[src/rtl/sphere_seq_pkg.sv]
// Shared definitions for the sphere point sequencer: default widths,
// FSM state codes and a few Q16.16 reference constants.
package sphere_seq_pkg;

  localparam int DATA_W_DEF = 32;
  localparam int CNT_W_DEF  = 16;
  localparam int DEPTH_DEF  = 2;

  // FSM state codes, kept as plain 2-bit constants for legacy tools
  localparam logic [1:0] ST_IDLE  = 2'd0;
  localparam logic [1:0] ST_ISSUE = 2'd1;
  localparam logic [1:0] ST_WAIT  = 2'd2;
  localparam logic [1:0] ST_DRAIN = 2'd3;

  // Q16.16 two's complement reference values
  localparam logic [31:0] Q16_ZERO     = 32'h0000_0000;
  localparam logic [31:0] Q16_ONE      = 32'h0001_0000;
  localparam logic [31:0] Q16_NEG_HALF = 32'hFFFF_8000;

endpackage

[src/rtl/sphere_result_fifo.sv]
// Small synchronous FIFO holding (k, x, y, z) result beats between the
// point-generator core and the downstream consumer. Push while full is only
// accepted when a pop happens in the same cycle; pop while empty is ignored.
module sphere_result_fifo #(
  parameter int WIDTH  = 128,
  parameter int DEPTH  = 2,
  localparam int PTR_W  = (DEPTH > 1) ? $clog2(DEPTH) : 1,
  localparam int CNT_FW = $clog2(DEPTH + 1)
) (
  input  logic              clk,
  input  logic              rst_n,
  input  logic              push_i,
  input  logic [WIDTH-1:0]  data_i,
  input  logic              pop_i,
  output logic [WIDTH-1:0]  rdata_o,
  output logic              full_o,
  output logic              empty_o,
  output logic [CNT_FW-1:0] count_o
);

  localparam logic [PTR_W-1:0]  LAST_PTR  = PTR_W'(DEPTH - 1);
  localparam logic [CNT_FW-1:0] FULL_CNT  = CNT_FW'(DEPTH);

  logic [WIDTH-1:0]  mem_q [DEPTH];
  logic [PTR_W-1:0]  wr_ptr_q, rd_ptr_q;
  logic [CNT_FW-1:0] count_q;
  logic              do_push, do_pop;

  // Qualify requests: never pop empty, only push full when a pop frees a slot
  always_comb begin
    do_pop  = pop_i && (count_q != '0);
    do_push = push_i && ((count_q != FULL_CNT) || do_pop);
  end

  // Storage, pointers and occupancy; storage is cleared so outputs read 0 after reset
  always_ff @(posedge clk or negedge rst_n) begin
    if (!rst_n) begin
      for (int i = 0; i < DEPTH; i++) mem_q[i] <= '0;
      wr_ptr_q <= '0;
      rd_ptr_q <= '0;
      count_q  <= '0;
    end else begin
      if (do_push) begin
        mem_q[wr_ptr_q] <= data_i;
        wr_ptr_q        <= (wr_ptr_q == LAST_PTR) ? '0 : wr_ptr_q + 1'b1;
      end
      if (do_pop) begin
        rd_ptr_q <= (rd_ptr_q == LAST_PTR) ? '0 : rd_ptr_q + 1'b1;
      end
      case ({do_push, do_pop})
        2'b10:   count_q <= count_q + 1'b1;
        2'b01:   count_q <= count_q - 1'b1;
        default: count_q <= count_q;
      endcase
    end
  end

  assign rdata_o = mem_q[rd_ptr_q];
  assign full_o  = (count_q == FULL_CNT);
  assign empty_o = (count_q == '0);
  assign count_o = count_q;

endmodule

[src/rtl/sphere_point_sequencer.sv]
// Sequencer that walks k over a programmed range, issues one point-generator
// core job per index (one job in flight at most), buffers each result and
// streams (k, x, y, z) beats out over a valid/ready port.
module sphere_point_sequencer
  import sphere_seq_pkg::*;
#(
  parameter int DATA_W = DATA_W_DEF,
  parameter int CNT_W  = CNT_W_DEF,
  parameter int DEPTH  = DEPTH_DEF
) (
  input  logic              clk,
  input  logic              rst_n,
  input  logic              cfg_start,
  input  logic [DATA_W-1:0] cfg_k_start,
  input  logic [CNT_W-1:0]  cfg_count,
  input  logic [1:0]        cfg_base_sel0,
  input  logic [1:0]        cfg_base_sel1,
  output logic              busy,
  output logic              run_done,
  output logic              core_start,
  output logic [DATA_W-1:0] core_k,
  output logic [1:0]        core_base_sel0,
  output logic [1:0]        core_base_sel1,
  input  logic              core_ready,
  input  logic              core_done,
  input  logic [DATA_W-1:0] core_x,
  input  logic [DATA_W-1:0] core_y,
  input  logic [DATA_W-1:0] core_z,
  output logic              out_valid,
  input  logic              out_ready,
  output logic [DATA_W-1:0] out_k,
  output logic [DATA_W-1:0] out_x,
  output logic [DATA_W-1:0] out_y,
  output logic [DATA_W-1:0] out_z
);

  localparam int BEAT_W = 4 * DATA_W;
  localparam int CNT_FW = $clog2(DEPTH + 1);

  logic [1:0]        state_q, state_d;
  logic [DATA_W-1:0] k_q, k_d;
  logic [CNT_W-1:0]  remaining_q, remaining_d;
  logic [1:0]        bs0_q, bs0_d, bs1_q, bs1_d;

  logic              fifo_push, fifo_full, fifo_empty;
  logic [CNT_FW-1:0] fifo_count;
  logic [BEAT_W-1:0] fifo_head;
  logic              issue_ok;

  sphere_result_fifo #(
    .WIDTH(BEAT_W),
    .DEPTH(DEPTH)
  ) u_fifo (
    .clk    (clk),
    .rst_n  (rst_n),
    .push_i (fifo_push),
    .data_i ({k_q, core_x, core_y, core_z}),
    .pop_i  (out_ready),
    .rdata_o(fifo_head),
    .full_o (fifo_full),
    .empty_o(fifo_empty),
    .count_o(fifo_count)
  );

  // A job may start only when the core is idle and a buffer slot is free, so
  // the capture in WAIT can never overflow even if the consumer stalls
  always_comb begin
    issue_ok  = (state_q == ST_ISSUE) && core_ready && !fifo_full;
    fifo_push = (state_q == ST_WAIT) && core_done;
  end

  // Next-state logic: config latch, index walk and run sequencing
  always_comb begin
    state_d     = state_q;
    k_d         = k_q;
    remaining_d = remaining_q;
    bs0_d       = bs0_q;
    bs1_d       = bs1_q;
    case (state_q)
      ST_IDLE: begin
        if (cfg_start) begin
          k_d         = cfg_k_start;
          remaining_d = cfg_count;
          bs0_d       = cfg_base_sel0;
          bs1_d       = cfg_base_sel1;
          state_d     = (cfg_count == '0) ? ST_DRAIN : ST_ISSUE;
        end
      end
      ST_ISSUE: begin
        if (issue_ok) state_d = ST_WAIT;
      end
      ST_WAIT: begin
        if (core_done) begin
          k_d         = k_q + DATA_W'(1);
          remaining_d = remaining_q - CNT_W'(1);
          state_d     = (remaining_d != '0) ? ST_ISSUE : ST_DRAIN;
        end
      end
      ST_DRAIN: begin
        if (fifo_count == '0) state_d = ST_IDLE;
      end
      default: state_d = ST_IDLE;
    endcase
  end

  // State registers, cleared immediately on reset even mid-run
  always_ff @(posedge clk or negedge rst_n) begin
    if (!rst_n) begin
      state_q     <= ST_IDLE;
      k_q         <= '0;
      remaining_q <= '0;
      bs0_q       <= '0;
      bs1_q       <= '0;
    end else begin
      state_q     <= state_d;
      k_q         <= k_d;
      remaining_q <= remaining_d;
      bs0_q       <= bs0_d;
      bs1_q       <= bs1_d;
    end
  end

  assign busy           = (state_q != ST_IDLE);
  assign run_done       = (state_q == ST_DRAIN) && (fifo_count == '0);
  assign core_start     = issue_ok;
  assign core_k         = k_q;
  assign core_base_sel0 = bs0_q;
  assign core_base_sel1 = bs1_q;
  assign out_valid      = !fifo_empty;
  assign out_k          = fifo_head[4*DATA_W-1 -: DATA_W];
  assign out_x          = fifo_head[3*DATA_W-1 -: DATA_W];
  assign out_y          = fifo_head[2*DATA_W-1 -: DATA_W];
  assign out_z          = fifo_head[DATA_W-1 -: DATA_W];

endmodule

[config.mk]
export PLATFORM = asap7
export DESIGN_NAME = sphere_point_sequencer
export DESIGN_NICKNAME = d
export VERILOG_FILES = /design/src/rtl/sphere_seq_pkg.sv /design/src/rtl/sphere_result_fifo.sv /design/src/rtl/sphere_point_sequencer.sv
export SDC_FILE = /design/constraint.sdc
export NUM_CORES = 1
export LEC_CHECK = 0
export BUFFER_PORTS_ARGS = -buffer_cell BUFx2_ASAP7_75t_R
export CAP_MARGIN = 10
export CORE_MARGIN = 1
export CORE_UTILIZATION = 30
export CORNER = BC
export DETAILED_ROUTE_END_ITERATION = 10
export HOLD_SLACK_MARGIN = 8.0
export SLEW_MARGIN = 10
export SYNTH_ARGS = -nofsm -noshare
export SYNTH_HDL_FRONTEND = slang
export SYNTH_SLANG_ARGS = --single-unit
[constraint.sdc]
# times in ps, capacitances in fF
create_clock -name clk -period 200 [get_ports clk]
set_input_delay 30 -clock clk [delete_from_list [all_inputs] [get_ports clk]]
set_output_delay 30 -clock clk [all_outputs]
set_load 1 [all_outputs]
## Word-level counts from Yosys, hierarchy flattened

Cells that the tools add are included.
W data, S select, Z words.

- Flip-flop bits (word level): 314

- Add/subtract/negate cells: 6
- Eq/ne operators: 11
- Mux-type cells: 22
- Reductions and logical operators: 21
- Bitwise operators: 2
- $lt $le $gt $ge: 3

Operator list:

| operator | count |
|---|---|
| $mux W128 | 4 |
| $bwmux W256 | 1 |
| $demux W128 S1 | 1 |
| $mux W32 | 2 |
| $pmux W32 S2 | 1 |
| $add A32 B1 Y32 const B | 1 |
| $mux W16 | 2 |
| $pmux W16 S2 | 1 |
| $logic_not A16 Y1 | 1 |
| $reduce_bool A16 Y1 | 1 |
| $sub A16 B1 Y16 const B | 1 |
| $mux W2 | 6 |
| $ne A2 B2 Y1 const B | 5 |
| $eq A2 B2 Y1 const B | 4 |
| $pmux W2 S4 | 1 |
| $reduce_bool A2 Y1 | 4 |
| $logic_and A1 B1 Y1 | 7 |
| $eq A2 B1 Y1 const B | 2 |
| $ge A2 B2 Y1 const B | 2 |
| $logic_not A2 Y1 | 2 |
| $not A1 Y2 | 2 |
| $pmux W2 S2 | 1 |
| $reduce_and A4 Y1 | 1 |
| $reduce_and A3 Y1 | 1 |
| other kinds (8) | 11 |

## Depth between registers and ports, before layout

Gate-level depths: netlist of run 1.

- Depth in word-level cells: 6
- Gate-level depth with buffers: 9

## Hierarchy

Synthesis of run 1 repeated with hierarchy kept, for this count alone.

- Cells, all modules: 1679
- Area total of the unflattened synthesis: 240.089 um2

By module, submodules not included:

| module | cells an instance | area an instance (um2) | instances |
|---|---|---|---|
| sphere_result_fifo | 1282 | 188.242 | 1 |
| sphere_point_sequencer | 397 | 51.846 | 1 |

## Worst setup path before layout of run 1

Ideal clock, no wire load.

- Path type: register -> register
- Start point: register k_q[2] (netlist: core_k[2])
- End point: register k_q[27] (netlist: core_k[27])
- Setup slack: -33.0 ps
- Data required time: 184.4 ps
- Cell stages (with the launch flop): 8
- Arrival: 217.3 ps
- Cell sequence: DFFASRHQNx1 -> OR5x1 -> BUFx3 -> OR4x1 -> BUFx6f -> OR5x1 -> AO21x1 -> AOI22x1

- Longest elaborated chain between the ends: 3

RTL lines:

| what | RTL line | source |
|---|---|---|
| start: declaration | sphere_point_sequencer.sv:41 | `logic [DATA_W-1:0] k_q, k_d;` |
| start signal: assignment | sphere_point_sequencer.sv:116 | `k_q <= k_d;` |
| $add A32 B1 Y32 | sphere_point_sequencer.sv:94 | `k_d = k_q + DATA_W'(1);` |
| $mux W32 | sphere_point_sequencer.sv:93 | `if (core_done) begin` |
| $pmux W32 S2 | sphere_point_sequencer.sv:79 | `case (state_q)` |

No other way between the ends. The select of a mux whose other input is x is not followed.
A chain may end at the register's enable or synchronous reset.

## Worst setup path after layout of run 1

- Start point: register u_fifo.rd_ptr_q
- End point: output port out_k[13]

- Longest elaborated chain between the ends: 4

RTL lines:

| what | RTL line | source |
|---|---|---|
| start: declaration | sphere_result_fifo.sv:25 | `logic [PTR_W-1:0] wr_ptr_q, rd_ptr_q;` |
| start signal: assignment | sphere_result_fifo.sv:48 | `rd_ptr_q <= (rd_ptr_q == LAST_PTR) ? '0 : rd_ptr_q + 1'b1;` |
| $not A1 Y2 (implied by the code) | sphere_result_fifo.sv:58 | `assign rdata_o = mem_q[rd_ptr_q];` |
| $mux W128 (implied by the code) (3 in series) | sphere_result_fifo.sv:58 |  |
| end: declaration | sphere_point_sequencer.sv:31 | `output logic [DATA_W-1:0] out_k,` |

No other way between the ends. The select of a mux whose other input is x is not followed.

==> impl_results.md, run 1 <==
* Run status: finished with violations
* Failing checks: setup timing
* Top cells by area, synth: DFFASRHQNx1, AO21x1, OA21x2
* Cell Pwr Density at 43900 nW/um2
* Leakage power at 237 nW
* Asr flop ratio synth at 100%
* R2r setup slk at -31 ps
* Global route overflow at 0
* Worst Max-Slew Pin Slew at 151 ps
* Relative slew slack at 52.8%
* Mapped Cells at 1697
* Tot GR Track Use at 9.25%
* Core area at 792 um2
* Clock sink count at 314
* Area of the multi-input gates at 121 um2
* Register area share after synthesis at 49.8%
* Number of port buffers at 321
* Max-slew violation count at 0
* HP Start: core_x[29]
* N_diodes at 0
* Vias in the first global route at around 20k
* Final instance area at 388 um2
* Die height at 30.2 um
* Post-route insts no fill at 3328
* Die footprint at between 900 and 1000 um2
* Critical Path End Type: output pin
* Reg2Reg Capture Point: u_fifo.mem_q[147]
* Initial core utilization at 30.2%
* Worst Hold Class: in -> reg
* Fraction of layout cells with a size suffix above 1 at 56.7%
* Synth Warn # at 1
* Leading register cell type out of synthesis: DFFASRHQNx1
* CTS tree: done
* Vias at 21.8k
* Startpoint types: flop
* First-pass GRT wire length at ~11 mm
* Syn avg cell area at 0.141 um2
* Distinct cells, synth at 36
* Reg2reg start: state_q[1]
* Commonest non-fill, non-tap cell in the layout: BUFx2
* Final Cycle Share at 131%
* Worst Skew at 8.74 ps
* Max Freq at 3830 MHz
* Final GP Congestion at about 0.56
* Post-DP HPWL at 4.61 mm
* Commonest cells after routing, fill and taps aside: BUFx2, DFFASRHQNx1, TIEHIx1, AO21x1, BUFx3
* Crit-path most repeated cell: BUFx12f
* Clk Latency, worst-skew pair at 72 ps
* Area share of xor/xnor cells in the synthesized design at 0.537%
* CP Cell Sequence: BUFx3 -> BUFx12f -> BUFx12f -> BUFx12f -> NAND2x2 -> OA21x2 -> BUFx3
* Pin count of the biggest net entering global routing at 35
* Compound-Gate Fraction of Synth Area at 22.9%
* Worst Path Required at 170 ps
* Max Root-Sink Buffers at 3
* Vias per cell at 6.56
* Final nets at roughly 3.2k
* Dpl cells at 2621
* Wire per inst at 2.29 um
* Register area at between 100 and 150 um2
* Register bit total from synthesis at 314
* Die X-Extent at between 30 and 40 um
* Largest family of logic cells by synthesized area: compound AO/OA/AOI/OAI gates
* ANT nets after route at 0
* Worst path slowest cell: DFFASRHQNx1
* Area share of fa/ha/maj cells after synthesis at 0%
* Hold depth at 5
* R2R depth at 10
* Area grow syn2layout at 62.2%
* H-tree lvl count at 1
* Yosys top cell by area: DFFASRHQNx1
* Fin crit period at 261 ps
* Placed Area at roughly 290 um2
* RSZ-0062 raised after global routing: true
* Final setup viols at 439
* DRT Pass-1 Iters at 4
* Fill count at 3560
* Post-synth top area share at 49.8%
* Residual DRC at 0
* Worst Hold Path EP: u_fifo.mem_q[221]
* Register clock-pin slew on the reported worst setup and hold paths at approximately 14 ps
* Post-Route WL at roughly 7.6 mm
* Starting DRC count in detailed routing at 424
* Max Cap Viol at 0
* Slowest stage delay, CP at 44 ps
* Worst Path Max Fanout at 7
* Worst setup path class: reg -> out
* CTS root buf: BUFx8
* Row count at 104
* Final setup margin at -61.3 ps
* Final Core Density at between 40 and 50%
* Ports at 322
* Final Hold Fails at 0
* WP data arrival at 231 ps
* Area of the mapped netlist at 239 um2
* CTS Buf Count at 19
* Peak VDD IR at just under 10 mV
* Post-synthesis simple-gate area fraction at 19.6%
## metal layers
layer,part of all wire (%),wire [um],GRT usage [%]
M5,2.2,167,1.46
M2,36,2770,22.2
M3,50,3840,19.2
M6,0,0,0
M7,0,0,0
M4,11,836,2.08
## final cells by class
type                    instances  share of cell area (%)
clock buffers                  24                    1.62
flip-flops and latches        314                    30.7
multi-input cells            1079                    31.3
well taps                     261                    1.96
inverters                     180                    2.05
clock inverters                 9                   0.346
repair buffers               1147                    28.5
tie cells                     314                    3.54
## registers in the layout (all words and copies together), names as in the netlist
register         count
core_k              32
u_fifo.count_o       2
state_q              2
u_fifo.wr_ptr_q      1
u_fifo.rd_ptr_q      1
remaining_q         16
u_fifo.mem_q       256
core_base_sel1       2
core_base_sel0       2
## worst max-delay path: cells and delay by family (launching register included)
kind / cells / cell delay, ps
buf+inv: 5 / 82
flops: 1 / 44
compound gates: 1 / 18
simple gates: 1 / 8
## power by group
| part | leakage, nW | switching, mW | internal, mW |
|---|---|---|---|
| sequential | 36.7 | 0.981 | 4.06 |
| clock | 6.92 | 0.913 | 0.912 |
| combinational | 193 | 4.35 | 5.80 |
| total | 237 | 6.24 | 10.8 |
## logic make-up (layout without fill, tap and decap cells)
group,Yosys count,count (layout)
AOI/OAI and AO/OA,545,545
xor gates and xnor gates,8,8
buffers and inverters,304,1360
other,1,314
and+or+nand+nor,525,526
DFF,314,314
## per-stage QoR
step	total power, mW	setup WS [ps]	hold slack (ps)	setup TNS, ps
2_1_floorplan	10.0	-30.2	13.1	-337
3_3_place_gp	12.2	-13.8	30.5	-78.7
3_5_place_dp	12.3	-14.2	30.5	-90.5
4_1_cts	15.9	-61.7	8.06	-9539
5_1_grt	17.5	-72.1	8.39	-15681
6_report	17.0	-61.3	11.5	-12612
## timing repair
action,4_1_cts,5_1_grt
hold buffers,517,4
cloned,40,30
gates resized for setup,326,393
endpoints found under the setup margin,322,443
setup buffers,43,52
pin swaps,91,127
endpoints found under the hold margin,339,4
## synthesized netlist by cell type (all sizes together) (5+ instances only)
| cell type | number |
|---|---|
| AND2 | 141 |
| AND3 | 23 |
| AND4 | 11 |
| AO21 | 250 |
| AO22 | 14 |
| AO32 | 5 |
| AOI21 | 49 |
| AOI22 | 8 |
| BUF | 124 |
| DFFASRHQN | 314 |
| INV | 180 |
| NAND2 | 177 |
| NOR2 | 118 |
| OA21 | 184 |
| OA211 | 10 |
| OAI21 | 14 |
| OR2 | 5 |
| OR3 | 21 |
| OR4 | 17 |
| OR5 | 7 |
## worst max-delay path by stage
stage,to,depth (start not counted),start
2_1_floorplan,core_k[27],8,core_k[0]
3_5_place_dp,core_k[24],6,core_k[10]
6_report,out_k[13],7,u_fifo.rd_ptr_q
3_3_place_gp,core_k[24],6,core_k[11]
5_1_grt,out_x[12],7,u_fifo.rd_ptr_q
4_1_cts,out_x[30],7,u_fifo.rd_ptr_q
Power figures use the tool's default switching activity.
==> inputs of run 2 (changes only) <==
--- a/config.mk
+++ b/config.mk
@@ -8,10 +8,11 @@
 export BUFFER_PORTS_ARGS = -buffer_cell BUFx2_ASAP7_75t_R
 export CAP_MARGIN = 10
 export CORE_MARGIN = 1
-export CORE_UTILIZATION = 30
+export CORE_UTILIZATION = 52
 export CORNER = BC
 export DETAILED_ROUTE_END_ITERATION = 10
 export HOLD_SLACK_MARGIN = 8.0
+export PLACE_DENSITY = 0.76
 export SLEW_MARGIN = 10
 export SYNTH_ARGS = -nofsm -noshare
 export SYNTH_HDL_FRONTEND = slang
==> impl_results.md, run 2 (synthesis results as in run 1) <==
* H-tree lvl count at 1 (unchanged)
* Clock sink count at 314 (unchanged)
* Fin crit period at 258 ps (was 261 ps)
* Failing checks: setup timing (unchanged)
* Die height at 23.4 um (was 30.2 um)
* RSZ-0062 raised after global routing: true (unchanged)
* Commonest non-fill, non-tap cell in the layout: BUFx2 (unchanged)
* CTS root buf: BUFx8 (unchanged)
* Cell Pwr Density at 43800 nW/um2 (was 43900 nW/um2)
* Number of port buffers at 321 (unchanged)
* Core area at 456 um2 (was 792 um2)
* Max Root-Sink Buffers at 3 (unchanged)
* Register area at 119 um2 (unchanged)
* Die X-Extent at 23.4 um (was 30.2 um)
* Wire per inst at 2.24 um (was 2.29 um)
* Post-Route WL at 6.81 mm (was 7.62 mm)
* WP data arrival at 228 ps (was 231 ps)
* Worst Hold Class: in -> reg (unchanged)
* Worst Max-Slew Pin Slew at 122 ps (was 151 ps)
* Max-slew violation count at 0 (unchanged)
* Worst Skew at 6.42 ps (was 8.74 ps)
* Vias per cell at 6.91 (was 6.56)
* Final Cycle Share at 129% (was 131%)
* CTS Buf Count at 17 (was 19)
* Peak VDD IR at 24.4 mV (was 9.69 mV)
* Final setup margin at -58.2 ps (was -61.3 ps)
* ANT nets after route at 0 (unchanged)
* N_diodes at 0 (unchanged)
* Final GP Congestion at 0.564 (was 0.559)
* Leakage power at 196 nW (was 237 nW)
* Area of the multi-input gates at 108 um2 (was 121 um2)
* Tot GR Track Use at 13.2% (was 9.25%)
* Residual DRC at 0 (unchanged)
* First-pass GRT wire length at 9.71 mm (was 11.0 mm)
* Fraction of layout cells with a size suffix above 1 at 49.0% (was 56.7%)
* Register clock-pin slew on the reported worst setup and hold paths at 20 ps (was 14 ps)
* Post-DP HPWL at 4.08 mm (was 4.61 mm)
* CTS tree: done (unchanged)
* Worst Path Required at 170 ps (about the same)
* Ports at 322 (unchanged)
* Starting DRC count in detailed routing at 529 (was 424)
* Final nets at 3030 (was 3209)
* Run status: finished with violations (unchanged)
* Max Cap Viol at 0 (unchanged)
* Worst setup path class: reg -> out (unchanged)
* Vias in the first global route at 18.9k (was 19.9k)
* Reg with most FFs: u_fifo.mem_q (unchanged)
* Initial core utilization at 52.4% (was 30.2%)
* Final Hold Fails at 0 (unchanged)
* Dpl cells at 2501 (was 2621)
* Final setup viols at 357 (was 439)
* Area grow syn2layout at 44.7% (was 62.2%)
* Startpoint types: flop (unchanged)
* Critical Path End Type: output pin (unchanged)
* Commonest cells after routing, fill and taps aside: BUFx2, DFFASRHQNx1, TIEHIx1, AO21x1, OA21x2 (was BUFx2, DFFASRHQNx1, TIEHIx1, AO21x1, BUFx3)
* Relative slew slack at 62.0% (was 52.8%)
* Power Total at 15.2 mW (was 17.0 mW)
* Worst Path Max Fanout at 32 (was 7)
* Row count at 79 (was 104)
* Max Freq at 3870 MHz (was 3830 MHz)
* Max reg flops at 256 (unchanged)
* Post-route insts no fill at 3045 (was 3328)
* Global route overflow at 0 (unchanged)
* Die footprint at 550 um2 (was 914 um2)
* Fill count at 1811 (was 3560)
* Pin count of the biggest net entering global routing at 44 (was 35)
* Vias at 21.0k (was 21.8k)
* DRT Pass-1 Iters at 4 (unchanged)
* Clk Latency, worst-skew pair at 67 ps (was 72 ps)
run 2: report_power, final:
group / switching, mW / internal (mW) / total, mW
logic: 3.87 / 4.67 / 8.54
registers: 0.822 / 4.06 / 4.88
clock network: 0.852 / 0.889 / 1.74
total: 5.54 / 9.61 / 15.2
run 2: final timing paths:
path                                   startpoint                 to  slack [ps]  cells after the start
max in group asynchronous                   rst_n  u_fifo.mem_q[237]         135                      5
worst max register to register          core_k[4]         core_k[24]         -16                      6
worst min register to register  u_fifo.mem_q[248]  u_fifo.mem_q[248]          40                      1
worst max-delay path              u_fifo.rd_ptr_q           out_y[2]         -58                      5
worst min-delay path                   core_x[17]  u_fifo.mem_q[209]           9                      5
min in group asynchronous                   rst_n  u_fifo.mem_q[245]          22                      5
run 2: critical path, stage by stage (launching register included):
cell,delay [ps]
DFFASRHQNx1,50
BUFx6f,21
BUFx10,23
NAND2x1,18
OA21x2,18
BUFx2,14
run 2: layout make-up:
cell class | instances | area share [%]
sequential | 314 | 34.4
tie | 314 | 3.97
multi-input combinational | 1080 | 31.2
clock buffer | 24 | 1.79
timing repair buffer | 969 | 24.9
inverter | 180 | 2.30
clock inverter | 6 | 0.169
tap | 158 | 1.33
run 2: metrics by stage:
stage | instance area [um2] | setup TNS, ps | hold WS (ps) | util [%] | worst slack, ps
floorplan | 253 | -337 | 13.1 | - | -30.2
global placement | 287 | -56.3 | 33.9 | 62.8 | -9.37
detailed placement | 287 | -79.5 | 34.0 | 62.8 | -10.4
CTS | 326 | -5516 | 8.23 | 71.4 | -45.9
global route | 346 | -8523 | 7.61 | 75.9 | -58.9
finish | 346 | -6977 | 9.42 | 75.9 | -58.2
run 2: routing by layer:
metal  wire length (um)  vias up  part of all wire, %  track usage (%)
M6                    0        0                    0                0
M5                  236        0                  3.5             3.08
M2                 2050    11300                   30             29.6
M7                    0        -                    0                0
M1                    -     7572                    -                -
M4                  960      241                   14             3.20
M3                 3560     1875                   52             28.5
run 2: timing repair:
item	4_1_cts	5_1_grt
cloned	2	39
endpoints found under the setup margin	175	376
endpoints found under the hold margin	335	11
setup buffers	6	55
hold buffers	413	10
pin swaps	12	49
resized for setup	39	199
==> inputs of run 3 (changes only) <==
--- a/config.mk
+++ b/config.mk
@@ -8,11 +8,11 @@
 export BUFFER_PORTS_ARGS = -buffer_cell BUFx2_ASAP7_75t_R
 export CAP_MARGIN = 10
 export CORE_MARGIN = 1
-export CORE_UTILIZATION = 52
+export CORE_UTILIZATION = 57
 export CORNER = BC
 export DETAILED_ROUTE_END_ITERATION = 10
 export HOLD_SLACK_MARGIN = 8.0
-export PLACE_DENSITY = 0.76
+export PLACE_DENSITY = 0.79
 export SLEW_MARGIN = 10
 export SYNTH_ARGS = -nofsm -noshare
 export SYNTH_HDL_FRONTEND = slang
==> constraint.sdc (replaced) <==
# times in ps, capacitances in fF
create_clock -name clk -period 250 [get_ports clk]
set_input_delay 37.5 -clock clk [delete_from_list [all_inputs] [get_ports clk]]
set_output_delay 37.5 -clock clk [all_outputs]
set_load 1 [all_outputs]
==> impl_results.md, run 3 (synthesis results as in run 1) <==
* First-pass GRT wire length at 9.55 mm (was 9.71 mm)
* Leakage power at 167 nW (was 196 nW)
* H-tree lvl count at 2 (was 1)
* Row count at 75 (was 79)
* Startpoint types: flop (unchanged)
* Fraction of layout cells with a size suffix above 1 at 46.3% (was 49.0%)
* Final setup margin at -20.8 ps (was -58.2 ps)
* Vias at 20.1k (was 21.0k)
* Reg2Reg Capture Point: u_fifo.mem_q[162] (was core_k[24])
* Max-slew violation count at 0 (unchanged)
* CTS tree: done (unchanged)
* R2R depth at 7 (was 6)
* Relative slew slack at 50.5% (was 62.0%)
* M4 wire len at 940 um (was 960 um)
* Worst setup path class: reg -> out (unchanged)
* Number of port buffers at 321 (unchanged)
* Ports at 322 (unchanged)
* Commonest cells after routing, fill and taps aside: BUFx2, DFFASRHQNx1, TIEHIx1, AO21x1, OA21x2 (unchanged)
* Cell family with most CP delay: buffers and inverters (unchanged)
* Worst Skew at 4.46 ps (was 6.42 ps)
* Worst Max-Slew Pin Slew at 158 ps (was 122 ps)
* R2r setup slk at 16 ps (was -16 ps)
* Vias in the first global route at 18.7k (was 18.9k)
* Fin crit period at 271 ps
* Reg2reg start: state_q[1] (was core_k[4])
* Dpl cells at 2432 (was 2501)
* Max reg flops at 256 (unchanged)
* Register clock-pin slew on the reported worst setup and hold paths at 12 ps (was 20 ps)
* Run status: finished with violations (unchanged)
* Global route overflow at 0 (unchanged)
* WP data arrival at 233 ps (was 228 ps)
* Power Total at 12.1 mW (was 15.2 mW)
* Wire per inst at 2.14 um (was 2.24 um)
* Post-Route WL at 6.25 mm (was 6.81 mm)
* Worst Path Max Fanout at 21 (was 32)
* Reg with most FFs: u_fifo.mem_q (unchanged)
* Worst Hold Class: in -> async (was in -> reg)
* CP Cell Sequence: BUFx3 -> BUFx24 -> NAND2x2 -> OA21x2 -> BUFx3 (was BUFx6f -> BUFx10 -> NAND2x1 -> OA21x2 -> BUFx2)
* Failing checks: setup timing (unchanged)
* CTS Buf Count at 37 (was 17)
* Wire length on M2 at 1.90 mm (was 2.05 mm)
* Pin count of the biggest net entering global routing at 60 (was 44)
* WHS at 12.3 ps (was 9.42 ps)
* Post-DP HPWL at 3.87 mm (was 4.08 mm)
* Slowest stage delay, CP at 45 ps (was 50 ps)
* DRT Pass-1 Iters at 4 (unchanged)
* Worst Path Buf+Inv at 3 (unchanged)
* Cell Pwr Density at 37300 nW/um2 (was 43800 nW/um2)
* Post-route insts no fill at 2916 (was 3045)
* Final Hold Fails at 0 (unchanged)
* Final Cycle Share at 108%
* ANT nets after route at 0 (unchanged)
* Residual DRC at 0 (unchanged)
* Worst Path Required at 213 ps (was 170 ps)
* M3 WL post-DR at 3.21 mm (was 3.56 mm)
* RSZ-0062 raised after global routing: true (unchanged)
* Final setup viols at 122 (was 357)
* N_diodes at 0 (unchanged)
* Clk Latency, worst-skew pair at 74 ps (was 67 ps)
* Clock sink count at 314 (unchanged)
* Worst path slowest cell: DFFASRHQNx1 (unchanged)
* Commonest non-fill, non-tap cell in the layout: BUFx2 (unchanged)
* Area grow syn2layout at 36.3% (was 44.7%)
* Peak VDD IR at 12.3 mV (was 24.4 mV)
* Max Cap Viol at 0 (unchanged)
* Max Root-Sink Buffers at 3 (unchanged)
* Critical Path End Type: output pin (unchanged)
* Die footprint at 505 um2 (was 550 um2)
* Final nets at 2898 (was 3030)
* Crit-path most repeated cell: BUFx3
* Die X-Extent at 22.5 um (was 23.4 um)
* Initial core utilization at 57.9% (was 52.4%)
* Core area at 413 um2 (was 456 um2)
* Starting DRC count in detailed routing at 590 (was 529)
* Tot GR Track Use at 14.3% (was 13.2%)
* Vias per cell at 6.90 (was 6.91)
* CTS root buf: BUFx4 (was BUFx8)
* Max Freq at around 3700 MHz
* Die height at 22.5 um (was 23.4 um)
* Final GP Congestion at 0.567 (was 0.564)
-- run 3: worst max-delay path by stage --
stage | end | from | slack (ps) | cells after the start
final | out_z[29] | u_fifo.rd_ptr_q | -21 | 5
after global routing | out_z[18] | u_fifo.rd_ptr_q | -30 | 5
after CTS | out_z[28] | u_fifo.rd_ptr_q | -17 | 5
after detailed placement | core_k[31] | core_k[18] | 25 | 5
after global placement | core_k[31] | core_k[18] | 26 | 5
after floorplan | core_k[27] | core_k[2] | 17 | 7
-- run 3: power breakdown --
group          internal [mW]  switching (mW)  total [mW]
Combinational           3.64            2.99        6.63
Sequential              3.25           0.715        3.97
Clock                  0.881           0.663        1.54
-- run 3: cell type report --
type,instances,area (um2)
Tie cell,314,13.7
Tap cell,150,4.37
Multi-Input combinational cell,1078,106
Sequential cell,314,119
Inverter,180,7.89
Clock inverter,1,0.0729
Clock buffer,60,8.91
Fill cell,1776,87.4
Timing Repair Buffer,819,66.4
-- run 3: through the flow --
stage          TNS, ps  cell area (um2)  util, %  setup slack (ps)
2_1_floorplan        0              253        -              17.0
6_report         -1255              326     78.9             -20.8
3_3_place_gp         0              280     67.8              25.7
4_1_cts          -1292              321     77.7             -16.5
3_5_place_dp         0              280     67.8              24.7
5_1_grt          -2492              326     78.9             -30.5
-- run 3: tightest hold or removal path, cell delays in order --
cell	delay, ps
BUFx2	10
BUFx2	11
BUFx2	12
BUFx6f	14
BUFx6f	21
-- run 3: what timing repair did --
item | CTS | global route
setup endpoints to repair | 121 | 128
hold endpoints to repair | 349 | 2
cloned | 3 | 11
pin swaps | 16 | 22
hold buffers | 400 | 2
resized for setup | 44 | 65
setup buffers | 4 | 3
-- run 3: routing by layer --
| metal | track usage, % | up-vias | share of wire (%) |
|---|---|---|---|
| M1 | - | 7314 | - |
| M2 | 32.0 | 10800 | 30 |
| M3 | 30.7 | 1807 | 51 |
| M4 | 4.43 | 236 | 15 |
| M5 | 2.97 | 0 | 3.2 |
| M6 | 0 | 0 | 0 |
| M7 | 0 | - | 0 |
